--- src/rtl/mem_port_arbiter_pkg.sv ---
// rtl/mem_port_arbiter_pkg.sv - shared encodings and widths for the memory port arbiter
package mem_port_arbiter_pkg;

  localparam int DEF_DATA_W = 16;
  localparam int DEF_ADDR_W = 8;

  typedef enum logic [1:0] {
    IDLE   = 2'b00,
    ACCESS = 2'b01,
    RESP   = 2'b10
  } stateE;

  typedef enum logic {
    GNT_F = 1'b0,
    GNT_D = 1'b1
  } grantE;

  // A tie goes to whoever was not served last.
  function automatic grantE pickGrant(input logic reqF, input logic reqD, input grantE last);
    if (reqF && reqD) return (last == GNT_F) ? GNT_D : GNT_F;
    else if (reqD)    return GNT_D;
    else              return GNT_F;
  endfunction

endpackage

--- src/rtl/mem_port_arbiter.sv ---
// rtl/mem_port_arbiter.sv - round-robin arbiter sharing one memory port between fetch and data
module mem_port_arbiter
  import mem_port_arbiter_pkg::*;
#(
  parameter int DATA_W  = DEF_DATA_W,
  parameter int ADDR_W  = DEF_ADDR_W,
  parameter int MEM_LAT = 2
) (
  input  logic              clk,
  input  logic              rst,
  input  logic              req_f,
  input  logic [ADDR_W-1:0] addr_f,
  output logic              ack_f,
  input  logic              req_d,
  input  logic              we_d,
  input  logic [ADDR_W-1:0] addr_d,
  input  logic [DATA_W-1:0] wdata_d,
  output logic              ack_d,
  output logic [DATA_W-1:0] rdata,
  output logic              busy,
  output logic              mem_en,
  output logic              mem_we,
  output logic [ADDR_W-1:0] mem_addr,
  output logic [DATA_W-1:0] mem_wdata,
  input  logic [DATA_W-1:0] mem_rdata
);

  localparam logic [3:0] CNT_LAST = 4'(MEM_LAT - 1);

  stateE             state, stateNext;
  grantE             gnt, gntNext, last, lastNext, grantSel;
  logic              grantEn;
  logic [3:0]        cnt, cntNext;
  logic [DATA_W-1:0] rdataQ, rdataNext;
  logic [ADDR_W-1:0] latAddr, latAddrNext;
  logic              latWe, latWeNext;
  logic [DATA_W-1:0] latWdata, latWdataNext;

  always_ff @(posedge clk or posedge rst) begin
    if (rst) begin
      state    <= IDLE;
      gnt      <= GNT_F;
      last     <= GNT_D;
      cnt      <= '0;
      rdataQ   <= '0;
      latAddr  <= '0;
      latWe    <= 1'b0;
      latWdata <= '0;
    end else begin
      state    <= stateNext;
      gnt      <= gntNext;
      last     <= lastNext;
      cnt      <= cntNext;
      rdataQ   <= rdataNext;
      latAddr  <= latAddrNext;
      latWe    <= latWeNext;
      latWdata <= latWdataNext;
    end
  end

  always_comb begin
    stateNext    = state;
    gntNext      = gnt;
    lastNext     = last;
    cntNext      = cnt;
    rdataNext    = rdataQ;
    latAddrNext  = latAddr;
    latWeNext    = latWe;
    latWdataNext = latWdata;
    grantEn      = 1'b0;
    grantSel     = gnt;

    case (state)
      IDLE: begin
        if (req_f || req_d) begin
          grantEn  = 1'b1;
          grantSel = pickGrant(req_f, req_d, last);
        end
      end
      ACCESS: begin
        cntNext = cnt + 4'd1;
        if (cnt == CNT_LAST) begin
          cntNext   = '0;
          stateNext = RESP;
          if (!latWe) rdataNext = mem_rdata;
        end
      end
      RESP: begin
        // The served side still holds req while seeing its ack, so only the other side may chain.
        lastNext  = gnt;
        stateNext = IDLE;
        if ((gnt == GNT_F) ? req_d : req_f) begin
          grantEn  = 1'b1;
          grantSel = (gnt == GNT_F) ? GNT_D : GNT_F;
        end
      end
      default: stateNext = IDLE;
    endcase

    if (grantEn) begin
      gntNext      = grantSel;
      stateNext    = ACCESS;
      cntNext      = '0;
      latAddrNext  = (grantSel == GNT_D) ? addr_d : addr_f;
      latWeNext    = (grantSel == GNT_D) && we_d;
      latWdataNext = (grantSel == GNT_D) ? wdata_d : '0;
    end
  end

  assign mem_en    = (state == ACCESS);
  assign mem_we    = mem_en && latWe;
  assign mem_addr  = mem_en ? latAddr : '0;
  assign mem_wdata = mem_en ? latWdata : '0;
  assign ack_f     = (state == RESP) && (gnt == GNT_F);
  assign ack_d     = (state == RESP) && (gnt == GNT_D);
  assign busy      = (state != IDLE);
  assign rdata     = rdataQ;

endmodule
--- config.mk ---
export PLATFORM = ihp-sg13g2
export DESIGN_NAME = mem_port_arbiter
export DESIGN_NICKNAME = d
export VERILOG_FILES = /design/src/rtl/mem_port_arbiter_pkg.sv /design/src/rtl/mem_port_arbiter.sv
export SDC_FILE = /design/constraint.sdc
export NUM_CORES = 1
export LEC_CHECK = 0
export BUFFER_PORTS_ARGS = -buffer_cell sg13g2_buf_2
export CAP_MARGIN = 10
export CORE_ASPECT_RATIO = 0.8
export CORE_MARGIN = 20
export CORE_UTILIZATION = 30
export DETAILED_ROUTE_END_ITERATION = 10
export PLACE_DENSITY_LB_ADDON = 0.05
export SYNTH_ARGS = -nofsm -noshare
export SYNTH_HDL_FRONTEND = slang
export SYNTH_SLANG_ARGS = --single-unit
--- constraint.sdc ---
create_clock -name clk -period 1.48 [get_ports clk]
set_input_delay 0.148 -clock clk [delete_from_list [all_inputs] [get_ports clk]]
set_output_delay 0.148 -clock clk [all_outputs]
set_load 0.01 [all_outputs]
==> results.txt, run 1 <==
Worst Min Path Start - wdata_d[3]
Hold Path Class - in -> reg
RSZ-0062 raised after global routing - false
Sink Count - 49
Storage cell area - 2400 sq um
Routed wire length - 8750 um
Final Skew - 4.35 ps
R2r setup slk - 190 ps
Endpoints failing hold - 0
Total track usage - 5.00%
Area Growth Syn to Fin - 26.4%
Hold_ws - 88.5 ps
CP max FO - 8
Cts-stage hold buffer count - 0
Well-Tap Cells - 0
Hpwl dp - 7250 um
WL Metal2 - 5000 um
Via density - 5.23
I/O pin count - 98
Netlist cell types - 27
Register bit total from synthesis - 49
# DRC - 0
Final Setup Violations - 0
DR pass1 iterations - 4
F_max - 759 MHz
Vias - 1,668
GP Congestion - 0.538
Metal3 routed WL - 3750 um
Pre-CTS setup slack - 184 ps
Multi-input gate area in the final layout - 1370 sq um
Syn. warnings - 1
Nets - 367
Total congestion overflow - 0
Sum Neg Setup Slack - 0 ps
Reg2reg path depth - 6
Chip width - 170 um
Slew Viols, Final - 0
Crit path kind - reg -> out
Slew Limit Headroom - 90.2%
Mean area per synthesized cell - 21.0 sq um
CTS Buf Count - 9
Placed Area - 4980 sq um
Htree depth - 3
Reg2reg end - latAddr[2]
Vias in the first global route - 1,972
MaxCap Viol Count - 0
# port buffers - 97
LEAKAGE - 0.500 uW
CTS tree - built
Tightest Pin Transition - 245 ps
Worst endpoint required time - 1330 ps
DIE AREA - 24,500 sq um
Max layer used - Metal4
Clock slew at reported path FFs - 50 ps
# diodes - 0
Run status - completed
Starting DRT DRC Count - 68
Critical Path AT - 1170 ps
Starting density of the core - 31.9%
Core Area - 12,700 sq um
DR WL/cell - 27.4 um
Clk Latency, worst-skew pair - 230 ps
Pins over their fanout limit - 0
Fin crit share - 89.0%
Post-Syn Area - 4070 sq um
Cell Rows - 26
Pwr/cell area - 980 nW/um^2
Share of cells above drive strength 1 - 36.4%
Post-CTS setup repair buffer count - 0
Die Y - 144 um
Synthesized Nets - 247
WHS Endpoint - latWdata[3]
Largest net degree at the start of global routing - 9
Setup crit start kind - register
WL Metal4 - 5 um
Commonest non-fill, non-tap cell in the layout - buf_2
Worst setup margin - 163 ps
Clk root buf - buf_4
Post-cts sizing count - 0
Final non-filler cell area - 5140 sq um
Initial antenna violation count - 0
Max IR drop VDD - 6.43 mV
CTS Buffer Depth - 2
Final Total Pwr - 5040 uW
First-pass GRT wire length - 13,500 um
Mapped Cells - 194
Reg2Reg Launch Point - gnt
Sequential element share of the synthesized area - 59.0%
Tmin final - 1320 ps
Fill count - 812
Worst Hold Depth - 3
Crit. End Element - output pin
Most frequent cells in the layout - buf_2, dfrbpq_1, mux2_1, inv_1, and2_1
DRT antenna net count - 0
==> flip-flops by register name (all words and copies together), names as in the netlist <==
signal / count
cnt: 4
gnt: 1
last: 1
latAddr: 8
latWdata: 16
latWe: 1
rdata: 16
state: 2
==> how the worst max path moves through the flow <==
stage	startpoint	slack (ps)	endpoint
finish	state[0]	160	mem_addr[4]
global route	state[0]	60	mem_addr[4]
CTS	state[0]	130	mem_addr[3]
detailed placement	cnt[0]	180	rdata[8]
global placement	state[0]	190	latAddr[7]
floorplan	rst	270	cnt[0]
==> cell type report <==
type,instances,area share (%)
Sequential cell,49,46.7
Multi-Input combinational cell,111,26.7
Timing Repair Buffer,121,21.0
Clock buffer,9,2.54
Inverter,22,2.43
Clock inverter,7,0.741
==> cells in the mapped netlist <==
cell type	instances	area share, %
buf_1	5	0.89
buf_16	1	1.1
nand4_1	1	0.27
inv_4	1	0.27
a221oi_1	2	0.71
mux2_1	33	15
nor2b_2	2	0.62
nor4_2	1	0.54
and2_2	1	0.27
a21o_1	2	0.62
xnor2_1	1	0.36
inv_1	21	2.8
nand2_1	4	0.71
o21ai_1	3	0.67
a22oi_1	17	4.5
or2_1	2	0.45
nor3_1	1	0.22
buf_8	2	1.2
nand2b_1	1	0.22
xor2_1	2	0.71
buf_2	3	0.67
nand3_1	1	0.22
and2_1	25	5.6
nor2_1	9	1.6
a21oi_1	3	0.67
dfrbpq_1	49	59
buf_4	1	0.36
==> routing by layer <==
metal,global-route usage (%),up-vias
Metal4,0,0
Metal2,12.3,733
Metal5,0,-
Metal3,8.08,2
Metal1,-,933
==> report_power, final <==
part           switching, uW  total [uW]  internal, uW
combinational            774        1720           948
sequential               211        2790          2580
clock                    294         533           238
total                   1280        5040          3760
==> kinds of logic after synthesis <==
group / after synthesis / share of synthesized area (%)
and+or+nand+nor: 48 / 10.7
muxes: 33 / 14.7
AOI/OAI and AO/OA: 27 / 7.21
xor gates and xnor gates: 3 / 1.07
buffers and inverters: 34 / 7.27
DFF: 49 / 59.0
==> metrics by stage <==
| step | utilization, % | cells |
|---|---|---|
| after detailed placement | 39.1 | 303 |
| after global placement | 39.1 | 303 |
| after CTS | 40.4 | 319 |
| after global routing | 40.4 | 319 |
| after floorplan | - | 194 |
| final | 40.4 | 319 |
==> worst max-delay path, cell delays in order (launching register included) <==
cell and delay (ps):
dfrbpq_1 230, nor2b_2 150, buf_1 160, buf_1 190, and2_1 120, buf_2 90
Note: power is estimated with default switching activity, not from simulation.
==> run 2: changes to the inputs <==
--- a/config.mk
+++ b/config.mk
@@ -10,6 +10,7 @@
 export CORE_ASPECT_RATIO = 0.8
 export CORE_MARGIN = 20
 export CORE_UTILIZATION = 30
+export CTS_BUF_LIST = sg13g2_buf_16
 export DETAILED_ROUTE_END_ITERATION = 10
 export PLACE_DENSITY_LB_ADDON = 0.05
 export SYNTH_ARGS = -nofsm -noshare
==> run 2 against run 1 <==
  * Wire length about the same
  * Largest power group unchanged
  * Worst hold slack gained 76 ps
  * Critical path type is now reg -> reg
  * Sequential power about the same
  * Largest cell class unchanged
  * Global-route usage hardly changed
  * Sequential share of layout area fell by 2.4 points
  * Non-clock buffer count unchanged
  * Critical endpoint is now latAddr[2]
  * Maximum frequency is 3.3% higher
  * Clock skew down 2.8 ps
  * Via count up 0.60%
==> results.txt, run 2 (same netlist as run 1, synthesis figures left out) <==
Largest net degree at the start of global routing - 9
R2r setup slk - 200 ps
Slew Viols, Final - 0
Initial antenna violation count - 0
Core Area - 12,700 sq um
DRT antenna net count - 0
Power Internal - 4430 uW
Total track usage - 5.00%
Final Skew - 1.53 ps
Chip width - 170 um
Clock slew at reported path FFs - 20 ps
Post-CTS setup repair buffer count - 0
Starting DRT DRC Count - 80
Well-Tap Cells - 0
Multi-input gate area in the final layout - 1370 sq um
Run status - completed
Non-filler cells, final - 319
Top delay family on crit path - multiplexers
Starting density of the core - 31.9%
DIE AREA - 24,500 sq um
Setup crit start kind - register
Max IR drop VDD - 9.05 mV
Die Y - 144 um
Hpwl dp - 7250 um
WP buf/inv - 1
Post-cts sizing count - 0
# diodes - 0
Cts-stage hold buffer count - 0
Pre-CTS setup slack - 184 ps
DR WL/cell - 27.4 um
CTS Buf Count - 9
Htree depth - 3
MaxCap Viol Count - 0
# port buffers - 97
CP max FO - 8
Critical path, cell by cell - mux2_1 -> nor2_1 -> a221oi_1 -> buf_1 -> mux2_1 -> mux2_1
Worst setup margin - 205 ps
Worst Min Path Start - wdata_d[3]
Tmin final - 1280 ps
Slowest CP cell - buf_1
Clk root buf - buf_16
LEAKAGE - 0.491 uW
Net switching power - 1380 uW
Post-Route Utilization - 42.6%
Slew Limit Headroom - 90.4%
# DRC - 0
Most frequent cells in the layout - buf_2, dfrbpq_1, mux2_1, inv_1, and2_1
CTS tree - built
WHS Endpoint - latWdata[3]
Clk pwr share - 22.2%
CTS Buffer Depth - 2
Critical Path AT - 1320 ps
Via density - 5.26
Final Setup Violations - 0
Total congestion overflow - 0
Share of cells above drive strength 1 - 36.4%
Crit-path most repeated cell - mux2_1
RSZ-0062 raised after global routing - false
Routed wire length - 8740 um
DR pass1 iterations - 4
GP Congestion - 0.538
Storage cell area - 2400 sq um
Worst endpoint required time - 1520 ps
Sum Neg Setup Slack - 0 ps
I/O pin count - 98
Final Total Pwr - 5810 uW
Sequential fraction of design power - 48.2%
Reg2reg end - latAddr[2]
Hold Path Class - in -> reg
Cell Rows - 26
Fin crit share - 86.1%
Nets - 367
Fill count - 790
Logic gate share of total power - 29.6%
Commonest non-fill, non-tap cell in the layout - buf_2
# placed instances - 303
Clk Latency, worst-skew pair - 160 ps
Crit. End Element - register
Sink Count - 49
Crit path kind - reg -> reg
Reg2reg path depth - 6
Endpoints failing hold - 0
Reg2Reg Launch Point - gnt
Pins over their fanout limit - 0
Area Growth Syn to Fin - 33.3%
F_max - 784 MHz
Switching share of power - 23.7%
Tightest Pin Transition - 240 ps
Vias - 1,678
Vias in the first global route - 1,968
Pwr/cell area - 1070 nW/um^2
Slowest stage delay, CP - 260 ps
Worst Hold Depth - 3
First-pass GRT wire length - 13,500 um
run 2: cell count changes in the layout (fill, tap and decap cells not counted):
cell	delta
buf_16	+9
buf_4	-9
run 2: routing by layer:
metal / global-route usage, % / routed length, um / vias to the layer above
Metal1: - / - / 936
Metal2: 12.3 / 4970 / 738
Metal3: 8.08 / 3760 / 4
Metal4: 0 / 14 / 0
Metal5: 0 / 0 / -
run 2: worst max-delay path by stage:
stage | cells past startpoint | to | from
after floorplan | 1 | cnt[0] | rst
after global placement | 6 | latAddr[7] | state[0]
after detailed placement | 6 | rdata[8] | cnt[0]
after CTS | 6 | latAddr[2] | gnt
after global routing | 6 | latAddr[5] | state[1]
final | 6 | latAddr[2] | gnt
run 2: metrics by stage:
stage / hold WS [ps] / instance area, sq um
floorplan: 259 / 4070
global placement: 307 / 4980
detailed placement: 307 / 4980
CTS: 149 / 5420
global route: 159 / 5420
finish: 165 / 5420
run 2: area by class of cell:
class | count | area share (%)
clock buffers | 9 | 7.53
multi-input cells | 111 | 25.3
inverters | 22 | 2.31
flip-flops and latches | 49 | 44.3
clock inverters | 7 | 0.703
repair buffers | 121 | 19.9
run 2: worst reg2reg max path, stage by stage, from the launching register on:
cell,delay (ps)
dfrbpq_1,210
mux2_1,150
nor2_1,40
a221oi_1,160
buf_1,260
mux2_1,220
mux2_1,110
run 2: power by group through the flow:
stage	combinational (uW)	sequential, uW	clock [uW]
6_report	1720	2800	1290
5_1_grt	1920	2850	1360
4_1_cts	1760	2810	1320
3_5_place_dp	1770	2810	0
3_3_place_gp	1760	2830	0
2_1_floorplan	1150	2800	0
